## src/rtl/mem_bus_arbiter.sv

```systemverilog
// Two-requester RAM port arbiter (icache read-only, dcache read/write) with burst locking.
// Fixed dcache priority from IDLE; define ARB_RR_EN for round-robin tie-breaking from IDLE.
module mem_bus_arbiter #(
    parameter int ADDR_W    = 32,
    parameter int DATA_W    = 32,
    parameter int BURST_LEN = 4
) (
    input  logic              CLK,
    input  logic              nRST,
    input  logic              iREN,
    input  logic [ADDR_W-1:0] iaddr,
    output logic              iwait,
    output logic [DATA_W-1:0] iload,
    input  logic              dREN,
    input  logic              dWEN,
    input  logic [ADDR_W-1:0] daddr,
    input  logic [DATA_W-1:0] dstore,
    output logic              dwait,
    output logic [DATA_W-1:0] dload,
    output logic              ramREN,
    output logic              ramWEN,
    output logic [ADDR_W-1:0] ramaddr,
    output logic [DATA_W-1:0] ramstore,
    input  logic [DATA_W-1:0] ramload,
    input  logic [1:0]        ramstate,
    output logic [1:0]        grant,
    output logic              bus_err
);
    localparam int BW = ($clog2(BURST_LEN) < 2) ? 2 : $clog2(BURST_LEN);
    localparam logic [1:0] RS_ACCESS = 2'd2;
    localparam logic [1:0] RS_ERROR  = 2'd3;

    typedef enum logic [1:0] {IDLE = 2'd0, IGNT = 2'd1, DGNT = 2'd2} state_t;

    state_t        state_q, state_d;
    logic [BW-1:0] beat_q, beat_d;
    logic          d_req, i_req, done, last_beat, pick_d;

    assign d_req     = dREN | dWEN;
    assign i_req     = iREN;
    assign done      = (ramstate == RS_ACCESS) | (ramstate == RS_ERROR);
    assign last_beat = (beat_q == BW'(BURST_LEN - 1));

`ifdef ARB_RR_EN
    // last_q: 1 = dcache was the most recent owner
    logic last_q;
    always_ff @(posedge CLK or negedge nRST) begin
        if (!nRST)                 last_q <= 1'b0;
        else if (state_d == DGNT)  last_q <= 1'b1;
        else if (state_d == IGNT)  last_q <= 1'b0;
    end
    assign pick_d = (d_req & i_req) ? ~last_q : d_req;
`else
    assign pick_d = d_req;
`endif

    always_ff @(posedge CLK or negedge nRST) begin
        if (!nRST) begin
            state_q <= IDLE;
            beat_q  <= '0;
        end else begin
            state_q <= state_d;
            beat_q  <= beat_d;
        end
    end

    // Owner dropping its request releases immediately; a full burst only yields if the other side waits.
    always_comb begin
        state_d = state_q;
        beat_d  = beat_q;
        case (state_q)
            IDLE: begin
                beat_d = '0;
                if (pick_d)     state_d = DGNT;
                else if (i_req) state_d = IGNT;
            end
            IGNT: begin
                if (!i_req) begin
                    beat_d  = '0;
                    state_d = d_req ? DGNT : IDLE;
                end else if (done) begin
                    if (last_beat) begin
                        beat_d = '0;
                        if (d_req) state_d = DGNT;
                    end else begin
                        beat_d = beat_q + 1'b1;
                    end
                end
            end
            DGNT: begin
                if (!d_req) begin
                    beat_d  = '0;
                    state_d = i_req ? IGNT : IDLE;
                end else if (done) begin
                    if (last_beat) begin
                        beat_d = '0;
                        if (i_req) state_d = IGNT;
                    end else begin
                        beat_d = beat_q + 1'b1;
                    end
                end
            end
            default: begin
                state_d = IDLE;
                beat_d  = '0;
            end
        endcase
    end

    always_comb begin
        iwait    = 1'b1;
        dwait    = 1'b1;
        iload    = '0;
        dload    = '0;
        ramREN   = 1'b0;
        ramWEN   = 1'b0;
        ramaddr  = '0;
        ramstore = '0;
        grant    = {state_q == DGNT, state_q == IGNT};
        bus_err  = (state_q != IDLE) & (ramstate == RS_ERROR);
        case (state_q)
            IGNT: begin
                ramaddr = iaddr;
                ramREN  = iREN;
                iload   = ramload;
                iwait   = ~done;
            end
            DGNT: begin
                ramaddr  = daddr;
                ramWEN   = dWEN;
                ramREN   = dREN & ~dWEN;
                ramstore = dstore;
                dload    = ramload;
                dwait    = ~done;
            end
            default: ;
        endcase
    end
endmodule
```

## config.mk

```make
export PLATFORM = ihp-sg13g2
export DESIGN_NAME = mem_bus_arbiter
export DESIGN_NICKNAME = d
export VERILOG_FILES = /design/src/rtl/mem_bus_arbiter.sv
export SDC_FILE = /design/constraint.sdc
export NUM_CORES = 1
export LEC_CHECK = 0
export BUFFER_PORTS_ARGS = -buffer_cell sg13g2_buf_2
export CORE_MARGIN = 20
export CORE_UTILIZATION = 29
export CTS_CLUSTER_DIAMETER = 80
export DETAILED_ROUTE_END_ITERATION = 8
export PLACE_DENSITY = 0.83
export SLEW_MARGIN = 10
export SYNTH_ARGS = -nofsm -noshare
export SYNTH_HDL_FRONTEND = slang
export SYNTH_SLANG_ARGS = --single-unit
export TNS_END_PERCENT = 20
```

## constraint.sdc

```tcl
create_clock -name CLK -period 1.1 [get_ports CLK]
set_input_delay 0.275 -clock CLK [delete_from_list [all_inputs] [get_ports CLK]]
set_output_delay 0.275 -clock CLK [all_outputs]
set_load 0.01 [all_outputs]
```

---- After elaboration in Yosys (flattened, before gate mapping) ----
Cells that the tools add are included.
Widths: inputs -> output; s select.
storage, ports and cells
  word-level logic and storage cells ...... 47
  output and inout port bits .............. 135
  input port bits ......................... 135
  flip-flop bits (word level) ............. 4
cells by class
  reductions and logical operators ........ 3
  bitwise gates (word level) .............. 6
  equality and inequality tests ........... 10
  mux-type cells .......................... 25
  add/subtract/negate cells ............... 1
operators by type and width
  kind                 count
  $mux 32              3
  $pmux 32 s2          1
  $mux 2               14
  $ne 3x2->1 const B   5
  $eq 2x2->1 const B   4
  $pmux 2 s3           1
  $reduce_and 5->1     1
  $mux 1               4
  $pmux 2 s2           1
  $add 2x1->2 const B  1
  $and 1x1->1          2
  $eq 2x1->1 const B   1
  $logic_not 2->1      1
  $not 1->1            2
  $or 1x1->1           2
  $pmux 1 s2           1
  $reduce_bool 2->1    1

---- Logic depth before layout (Yosys ltp) ----
Gate-level depths: netlist of run 1.
  depth in word-level cells ............... 6
  mapped depth ............................ 5

---- Least setup slack after synthesis of run 1 ----
No wires, ideal clock.
  path type ............................... reg-to-output
  from .................................... reg state_q[0]
  to ...................................... out iload[10]
  path buffers ............................ 3
  required time ........................... 0.825 ns
  data arrival time ....................... 0.674 ns
  stages on the path, launching flop included .. 6
  path slack .............................. 0.151 ns
  cell sequence ........................... dfrbpq_1 -> nor2b_2 -> buf_2 -> buf_8 -> buf_8 -> and2_1
on the way
  word-level cells in the longest chain between the ends .. 2
ends and longest elaborated chain
  element                   line  text
  start: declaration        35    state_t state_q, state_d;
  start signal: assignment  62    state_q <= state_d;
  $eq 2x1->1                121   case (state_q)
  $mux 32                   121
  end: declaration          13    output logic [DATA_W-1:0] iload,
Every way passes these cells.

---- Worst setup path in the final report of run 1 ----
  from .................................... reg state_q[1]
  to ...................................... out dload[18]
on the way
  word-level cells in the longest chain between the ends .. 2
ends and longest elaborated chain
  element           line  text
  $eq 2x2->1        121
  $mux 32           121
  end: declaration  19    output logic [DATA_W-1:0] dload,
Every way passes these cells.

==> results of run 1 <==
-- per-stage QoR --
stage          total power [W]  std cells  TNS [ns]  worst slack, ns
3_5_place_dp           0.00136        497    -0.701          -0.0738
4_1_cts                0.00160        504     -8.33          -0.0996
6_report               0.00169        505     -8.34           -0.101
5_1_grt                0.00178        505    -15.38           -0.157
3_3_place_gp           0.00133        495         0           0.0225
2_1_floorplan         0.000775        211         0            0.151
-- area by class of cell --
| type | count | area [µm²] |
|---|---|---|
| inverters | 34 | 185 |
| flip-flops and latches | 4 | 200 |
| fillers | 352 | 2000 |
| repair buffers | 310 | 3350 |
| clock buffers | 3 | 43.5 |
| multi-input cells | 154 | 1490 |
-- repair_timing --
action                     4_1_cts  5_1_grt
setup endpoints to repair      131      134
setup buffers                    4        1
pin swaps                       37       23
hold buffers                     0        0
resized for setup               34       14
-- worst paths after layout --
check | startpoint | to | slack [ns] | cells past startpoint
worst max register to register | state_q[1] | beat_q[0] | 0.26 | 5
max in group asynchronous | nRST | state_q[1] | 0.76 | 1
worst max-delay path | state_q[1] | dload[18] | -0.10 | 6
min in group asynchronous | nRST | beat_q[0] | 0.32 | 1
worst min register to register | beat_q[1] | beat_q[1] | 0.36 | 2
worst min-delay path | iREN | state_q[0] | 0.31 | 3
-- where the power goes --
group	switching, W	internal (W)	total (W)
logic	0.000547	0.000772	0.00132
clock network	0.0000421	0.0000989	0.000141
registers	0.00000889	0.000219	0.000228
total	0.000598	0.00109	0.00169
-- flip-flops by register name, indices dropped and copies added, names as in the netlist --
register / flops
state_q: 2
beat_q: 2
-- kinds of logic after synthesis --
family / share of synthesized area [%]
buf+inv: 24.5
xor+xnor: 1.30
compound gates: 16.6
flops: 8.81
simple gates: 48.8
-- synthesized netlist by cell type (all sizes together) --
| master | number | area share (%) |
|---|---|---|
| dfrbpq | 4 | 8.8 |
| nor4 | 2 | 0.98 |
| nand2 | 3 | 0.98 |
| and3 | 4 | 2.3 |
| nor2b | 3 | 1.5 |
| xnor2 | 1 | 0.65 |
| nor2 | 3 | 0.98 |
| nand3 | 1 | 0.41 |
| buf | 19 | 16 |
| nor3 | 2 | 0.82 |
| a22oi | 34 | 17 |
| xor2 | 1 | 0.65 |
| inv | 34 | 8.3 |
| or2 | 2 | 0.82 |
| and2 | 98 | 40 |
-- per-layer routing --
metal / GRT usage (%) / up-vias
Metal5: 0 / -
Metal4: 0.235 / 0
Metal3: 16.0 / 34
Metal2: 27.5 / 1049
Metal1: - / 1253
-- placed cells by master (no fill, tap or decap) --
cell | netlist | routed
a22oi_1 | 34 | 34
xor2_1 | 1 | 1
nand2_2 | 0 | 1
dfrbpq_1 | 4 | 2
nor2b_2 | 2 | 2
nand3_1 | 1 | 1
or2_1 | 2 | 2
buf_2 | 6 | 279
nor3_1 | 2 | 2
and3_1 | 4 | 4
inv_1 | 34 | 34
and2_1 | 98 | 98
nor2_1 | 3 | 3
buf_8 | 13 | 12
nor4_1 | 2 | 2
buf_4 | 0 | 5
dfrbpq_2 | 0 | 2
buf_1 | 0 | 7
buf_16 | 0 | 10
xnor2_1 | 1 | 1
nor2b_1 | 1 | 1
nand2_1 | 3 | 2
-- critical path: stages, from the launching register on --
cell      delay (ns)
dfrbpq_2        0.19
nor2b_2         0.14
buf_8           0.12
buf_16          0.08
buf_8           0.06
and2_1          0.08
buf_2           0.09
==> run metrics, run 1 <==
Core Util, Final=72.5%; clock slew at reported path FFs=0.03 ns; GRT overflow=0; Die Wd=128 µm; Worst EP required=0.82 ns; final hold vios=0; syn nets=346; Hold Path Class=input port to flip-flop; number of synthesized register bits=4; Crit Path Class=flip-flop to output pin; top sig layer=Metal4; largest net degree at the start of global routing=9; vias in the first global route=2320; share of layout cells above drive strength 1=61.6%; Tcrit/Tclk final=109%; IO Port Bufs=269; Worst Max-Slew Pin Slew=0.132 ns; maximum VDD drop=5.78 mV; 1st-pass router iterations=5; failing checks=negative setup slack; worst clock skew=0.00142 ns; Clk Latency, worst-skew pair=0.16 ns; Vias/cell=4.63; Die Y=128 µm; final setup vio count=130; Final Slew Violations=0; CP arrival=0.93 ns; DP Area=0.00477 mm²; CP max FO=8; Synth Instances=211; max_cap viols=0; CP Capture Type=output pin; H-tree Lvls=1; RSZ-0062 raised after global routing=true; first-pass GRT wire length=18.4 mm; vias=2336; startpoint types=flip-flop; Lkg Pwr=188 nW; CTS root buffer=buf_4; ant diodes=0; status=finished, violations left; post-layout min period=1.20 ns; DP Wirelength=12.5 mm; final hold slack=0.306 ns; Starting Density=30.6%; per-cell routed wire length=27.6 µm; Metal3 Wirelength=5.88 mm; Netlist Area Pre-Place=0.00223 mm²; tap cells=0; unique cell type count in the Yosys netlist=17; max-fanout violation count=0; detailed router's first-iteration violation count=138; GPL Wtd Cong=0.636; FMAX=0.833 GHz; DIE AREA=0.0163 mm²; Area Overhead vs Synth=136%; CTS tree=built; Slew headroom=94.7%; initial antenna violation count=0; WL final=13.9 mm; ANT nets after route=0; worst setup margin=-0.101 ns; DRT Metal2 WL=7.86 mm; num ports=270; yosys warns=1; maximum clock path buffer count=2; Rows=22; NumNets Final=642; core area=0.00726 mm²; pwr dens=321 mW/mm²; Metal4 Wirelength=192 µm; CTS Buf Count=3; sequential-to-total area share from yosys stat=8.81%; post-layout instance area=0.00526 mm²; # DRC=0; Post-Syn Area per Cell=10.6 µm²; All-Layer GR Usage=10.6%; clock sinks=4
(Power assumes the default switching activity.)
==> inputs of run 2 (changes only) <==
TNS_END_PERCENT = unset   (was 20)
==> run 2 against run 1 <==
Effect of this change: the flow still finishes with violations (negative setup slack); fmax hardly changed; total power is 1.1% higher; non-clock buffer count down 2; critical path depth increased by 1; flip-flop and latch count unchanged; cell count shrank 0.40%; sequential power about the same; first-iteration DRC count shrank 10%; hold slack barely moved; via count up 0.56%.
==> run metrics, run 2 (synthesis gave the netlist of run 1 again) <==
status=finished, violations left; failing checks=negative setup slack; commonest non-fill, non-tap cell in the layout=buf_2; clock sinks=4 (unchanged); worst setup margin=-0.100 ns (+0.000758 ns); ANT nets after route=0 (unchanged); startpoint types=flip-flop; Hold Path Class=input port to flip-flop; max_cap viols=0 (unchanged); CP Capture Type=output pin; CTS root buffer=buf_4; # DRC=0 (unchanged); Pint=0.00111 W (+1.4%); post-layout min period=1.20 ns (-0.000758 ns); FF-to-FF path depth=5 (unchanged); IO Port Bufs=269 (unchanged); maximum VDD drop=5.80 mV (+0.32%); worst hold endpoint=state_q[0]; vias in the first global route=2332 (+0.52%); Place WS=-0.0738 ns (unchanged); hold buffer count at CTS=0 (unchanged); CP max FO=7 (-1); sequential share of power=13.4% (about the same); tap cells=0 (unchanged); r2r endpoint=beat_q[0]; All-Layer GR Usage=10.6% (+0.070 points); Worst Max-Slew Pin Slew=0.135 ns (+0.00329 ns); CTS tree=built; min-delay src=iREN; Core Util, Final=73.9% (+1.5 points); DP Area=0.00477 mm² (unchanged); DIE AREA=0.0163 mm² (unchanged); GPL Wtd Cong=0.636 (unchanged); Filler cells=342 (-2.8%); Worst EP required=0.82 ns (about the same); first-pass GRT wire length=18.5 mm (+0.59%); detailed router's first-iteration violation count=124 (-10%); Tcrit/Tclk final=109% (about the same); NumNets Final=640 (-0.31%); largest net degree at the start of global routing=9 (unchanged); core area=0.00726 mm² (unchanged); Die Wd=128 µm (unchanged); DP Wirelength=12.5 mm (unchanged); Lkg Pwr=187 nW (-0.96%); ant diodes=0 (unchanged); reg2reg start=state_q[1]; maximum clock path buffer count=2 (unchanged); CTS Buf Count=3 (unchanged); max-fanout violation count=0 (unchanged); RSZ-0062 raised after global routing=true; CP arrival=0.93 ns (about the same); Starting Density=30.6% (unchanged); initial antenna violation count=0 (unchanged); Net Switching=0.000601 W (+0.49%); Comb power frac=78.4% (+0.3 points); share of layout cells above drive strength 1=61.2% (-0.35 points); num ports=270 (unchanged); clock network power share=8.2% (-0.2 points); GRT overflow=0 (unchanged); post-layout instance area=0.00537 mm² (+2.0%); largest registers=beat_q (2), state_q (2); final setup vio count=129 (-0.77%); Die Y=128 µm (unchanged); Area Overhead vs Synth=141%; Clk Latency, worst-skew pair=0.16 ns (about the same); reg2reg setup slack=0.26 ns (about the same); worst clock skew=0.00110 ns (-0.000315 ns); vias=2349 (+0.56%); clock slew at reported path FFs=0.03 ns (about the same); pwr dens=318 mW/mm² (-0.96%); 1st-pass router iterations=4 (-1); Crit Path Class=flip-flop to output pin; Vias/cell=4.67 (+0.96%); Sw Ratio=35.2% (-0.20 points); worst hold path depth=3 (unchanged); H-tree Lvls=1 (unchanged); most frequent cells in the layout=272 x buf_2, 98 x and2_1, 34 x a22oi_1, 34 x inv_1; Rows=22 (unchanged); final hold vios=0 (unchanged); Slew headroom=94.6% (-0.13 points); per-cell routed wire length=27.9 µm (+1.1%); WL final=14.0 mm (+0.71%); FMAX=0.833 GHz (about the same); Final Slew Violations=0 (unchanged)
-- run 2: repair_timing --
action	CTS	global route
pin swaps	55	20
setup buffers	4	1
gates resized for setup	39	15
setup endpoints to repair	131	134
-- run 2: worst max-delay path by stage --
stage / slack, ns / startpoint / end / depth (start not counted)
global route: -0.15 / state_q[1] / dload[20] / 6
detailed placement: -0.07 / state_q[1] / ramaddr[27] / 7
global placement: 0.02 / state_q[0] / iload[13] / 5
finish: -0.10 / state_q[1] / ramaddr[2] / 7
CTS: -0.1 / state_q[1] / dload[22] / 6
floorplan: 0.15 / state_q[0] / iload[10] / 5
-- run 2: layer usage --
layer   track usage [%]  routed length [µm]  up-vias  part of all wire, %
Metal1                -                   -     1249                    -
Metal2             27.7                7930     1064                   57
Metal3             16.0                5920       36                   42
Metal4            0.235                 180        0                  1.3
Metal5                0                   0        -                    0
-- run 2: cell type report --
cell class                      instances  area [µm²]  area share, %
Multi-Input combinational cell        154        1480           27.6
Sequential cell                         4         200           3.72
Timing Repair Buffer                  308        3460           64.4
Clock buffer                            3        43.5          0.811
Inverter                               34         185           3.45
-- run 2: metrics by stage --
step	hold WS [ns]	TNS [ns]	power (W)	instances
after global placement	0.336	0	0.00133	495
after global routing	0.321	-15.12	0.00179	503
after CTS	0.300	-8.54	0.00161	504
after detailed placement	0.347	-0.701	0.00136	497
after floorplan	0.317	0	0.000775	211
final	0.306	-8.37	0.00171	503
-- run 2: worst max-delay path, cell delays in order, from the launching register on --
cell      delay [ns]
dfrbpq_2        0.19
nor2b_2         0.14
buf_8           0.11
buf_16          0.07
buf_16          0.06
a22oi_1         0.07
inv_1           0.04
buf_2           0.08
-- run 2: power groups by stage --
| stage | sequential [W] | combinational (W) | clock [W] |
|---|---|---|---|
| 5_1_grt | 0.000230 | 0.00141 | 0.000150 |
| 3_5_place_dp | 0.000228 | 0.00113 | 0 |
| 4_1_cts | 0.000228 | 0.00124 | 0.000143 |
| 2_1_floorplan | 0.000228 | 0.000546 | 0 |
| 3_3_place_gp | 0.000227 | 0.00111 | 0 |
| 6_report | 0.000228 | 0.00134 | 0.000141 |
==> inputs of run 3 (changes only) <==
SETUP_SLACK_MARGIN = 0.15   (was unset)
==> run 3 against run 2 <==
Effect of this change: the flow still finishes with violations (negative setup slack); die area did not move; total power up 1.9%; via count rose by 1.2%; sequential power is essentially flat; hold slack worse by 0.0015 ns; non-clock buffer count up 7; flip-flop and latch count unchanged; global-route usage is 0.051 points higher; clock power hardly changed; sequential share of layout area is 0.077 points lower; fmax is 1.2% lower; core utilization is 1.6 points higher; critical path type unchanged; largest cell class unchanged.
==> run metrics, run 3 (synthesis gave the netlist of run 1 again) <==
worst clock skew=0.0000404 ns (-0.00106 ns); Area Overhead vs Synth=146%; initial antenna violation count=0 (unchanged); Sw Ratio=35.1% (-0.097 points); most frequent cells in the layout=277 x buf_2, 98 x and2_1, 34 x a22oi_1, 34 x inv_1; max-fanout violation count=0 (unchanged); num ports=270 (unchanged); most used cell, CP=buf_8; FMAX=0.823 GHz (-1.2%); critical path depth=7 (unchanged); FF-to-FF path depth=6 (+1); worst setup margin=-0.115 ns (-0.0150 ns); CTS tree=built; RSZ-0062 raised after global routing=true; Final Slew Violations=0 (unchanged); status=finished, violations left; Core Util, Final=75.5% (+1.6 points); Die Wd=128 µm (unchanged); hold buffer count at CTS=0 (unchanged); CP max FO=7 (unchanged); CTS root buffer=buf_4; clock slew at reported path FFs=0.03 ns (about the same); first-pass GRT wire length=18.6 mm (+0.82%); Hold Path Class=input port to flip-flop; maximum VDD drop=5.95 mV (+2.5%); Buf+Inv Stages, Crit Path=5 (unchanged); detailed router's first-iteration violation count=126 (+1.6%); reg2reg start=state_q[1]; CP Capture Type=output pin; vias=2377 (+1.2%); GPL Wtd Cong=0.636 (unchanged); GRT overflow=0 (unchanged); Non-Filler Instances=510 (+1.4%); CTS Buf Count=3 (unchanged); Clk Latency, worst-skew pair=0.16 ns (about the same); Rows=22 (unchanged); sequential share of power=13.1% (-0.3 points); largest registers=beat_q (2), state_q (2); setup TNS=-9.56 ns (-1.18 ns); All-Layer GR Usage=10.7% (+0.051 points); ant diodes=0 (unchanged); Slew headroom=94.6% (about the same); max_cap viols=0 (unchanged); Comb power frac=78.6% (+0.2 points); DRT Metal2 WL=8.04 mm (+1.3%); Crit Path Class=flip-flop to output pin; pwr dens=317 mW/mm² (-0.26%); ANT nets after route=0 (unchanged); Metal4 Wirelength=160 µm (-11%); share of layout cells above drive strength 1=61.8% (+0.53 points); Slowest cell on crit path=dfrbpq_2; critical path's top delay family=buffers and inverters; reg2reg setup slack=0.25 ns (about the same); Worst Max-Slew Pin Slew=0.134 ns (-0.000929 ns); clock sinks=4 (unchanged); IO Port Bufs=269 (unchanged); Metal3 Wirelength=5.85 mm (-1.1%); max incr delay on CP=0.18 ns (about the same); r2r endpoint=state_q[0]; Critical Path End=ramaddr[2]; commonest non-fill, non-tap cell in the layout=buf_2; Tcrit/Tclk final=110% (+1.4 points); WL final=14.1 mm (+0.39%); placed cell count=497 (unchanged); Die Y=128 µm (unchanged); tap cells=0 (unchanged); failing checks=negative setup slack; post-layout min period=1.22 ns (+0.0150 ns); crit path from=state_q[1]; CP arrival=0.94 ns (about the same); Net Switching=0.000611 W (+1.6%); Lkg Pwr=182 nW (-2.5%); DP Wirelength=12.5 mm (unchanged); final hold vios=0 (unchanged); H-tree Lvls=1 (unchanged); worst hold path depth=3 (unchanged); worst-path cell chain=buf_1 -> nor2b_2 -> buf_8 -> buf_8 -> a22oi_1 -> inv_1 -> buf_2; Vias/cell=4.66 (-0.20%); # DRC=0 (unchanged); vias in the first global route=2335 (+0.13%); per-cell routed wire length=27.6 µm (-0.99%); Worst EP required=0.82 ns (about the same); NumNets Final=647 (+1.1%); largest net degree at the start of global routing=9 (unchanged); top sig layer=Metal5; startpoint types=flip-flop; DIE AREA=0.0163 mm² (unchanged); final setup vio count=132 (+2.3%); Starting Density=30.6% (unchanged); core area=0.00726 mm² (unchanged); maximum clock path buffer count=2 (unchanged); clock network power share=8.3% (about the same); 1st-pass router iterations=4 (unchanged); Pint=0.00113 W (+2.0%)
[run 3: cell types whose count changed in the layout (fill, tap and decap cells not counted)]
| cell | previous run | this run |
|---|---|---|
| buf_2 | 272 | 277 |
| buf_16 | 13 | 14 |
| buf_8 | 13 | 14 |
[run 3: tightest hold or removal path, stage by stage]
cell,delay [ns]
buf_2,0.08
inv_1,0.03
nor4_1,0.04
[run 3: routing by layer]
metal | vias up | track usage, %
Metal4 | 2 | 0
Metal2 | 1069 | 28.0
Metal1 | 1263 | -
Metal3 | 43 | 16.1
Metal5 | - | 0
[run 3: per-stage QoR]
step                      instance area [µm²]  power (W)  setup slack [ns]  hold WS (ns)
after floorplan                          2230   0.000775             0.151         0.317
after global placement                   4760    0.00133            0.0225         0.336
after detailed placement                 4770    0.00136           -0.0738         0.347
after CTS                                5220    0.00162           -0.0996         0.300
after global routing                     5480    0.00183            -0.166         0.323
final                                    5480    0.00174            -0.115         0.305
[run 3: what timing repair did]
action | 4_1_cts | 5_1_grt
gates resized for setup | 43 | 21
setup endpoints to repair | 135 | 135
setup buffers | 6 | 4
pin swaps | 60 | 18
[run 3: worst min path at each step]
stage	from	to	slack, ns
final	iREN	state_q[0]	0.30
after global routing	nRST	beat_q[0]	0.32
after CTS	iREN	state_q[0]	0.30
after detailed placement	beat_q[1]	beat_q[1]	0.35
after global placement	beat_q[0]	beat_q[0]	0.34
after floorplan	beat_q[0]	beat_q[0]	0.32
[run 3: final cells by class]
cell class,count,area (µm²)
sequential,4,200
timing repair buffer,315,3570
clock buffer,3,43.5
multi-input combinational,154,1480
inverter,34,185
fill,336,1780
[run 3: power groups by stage]
stage | logic, W | registers, W | clock network [W]
final | 0.00137 | 0.000228 | 0.000144
after global routing | 0.00144 | 0.000230 | 0.000158
after CTS | 0.00125 | 0.000228 | 0.000143
after detailed placement | 0.00113 | 0.000228 | 0
after global placement | 0.00111 | 0.000227 | 0
after floorplan | 0.000546 | 0.000228 | 0
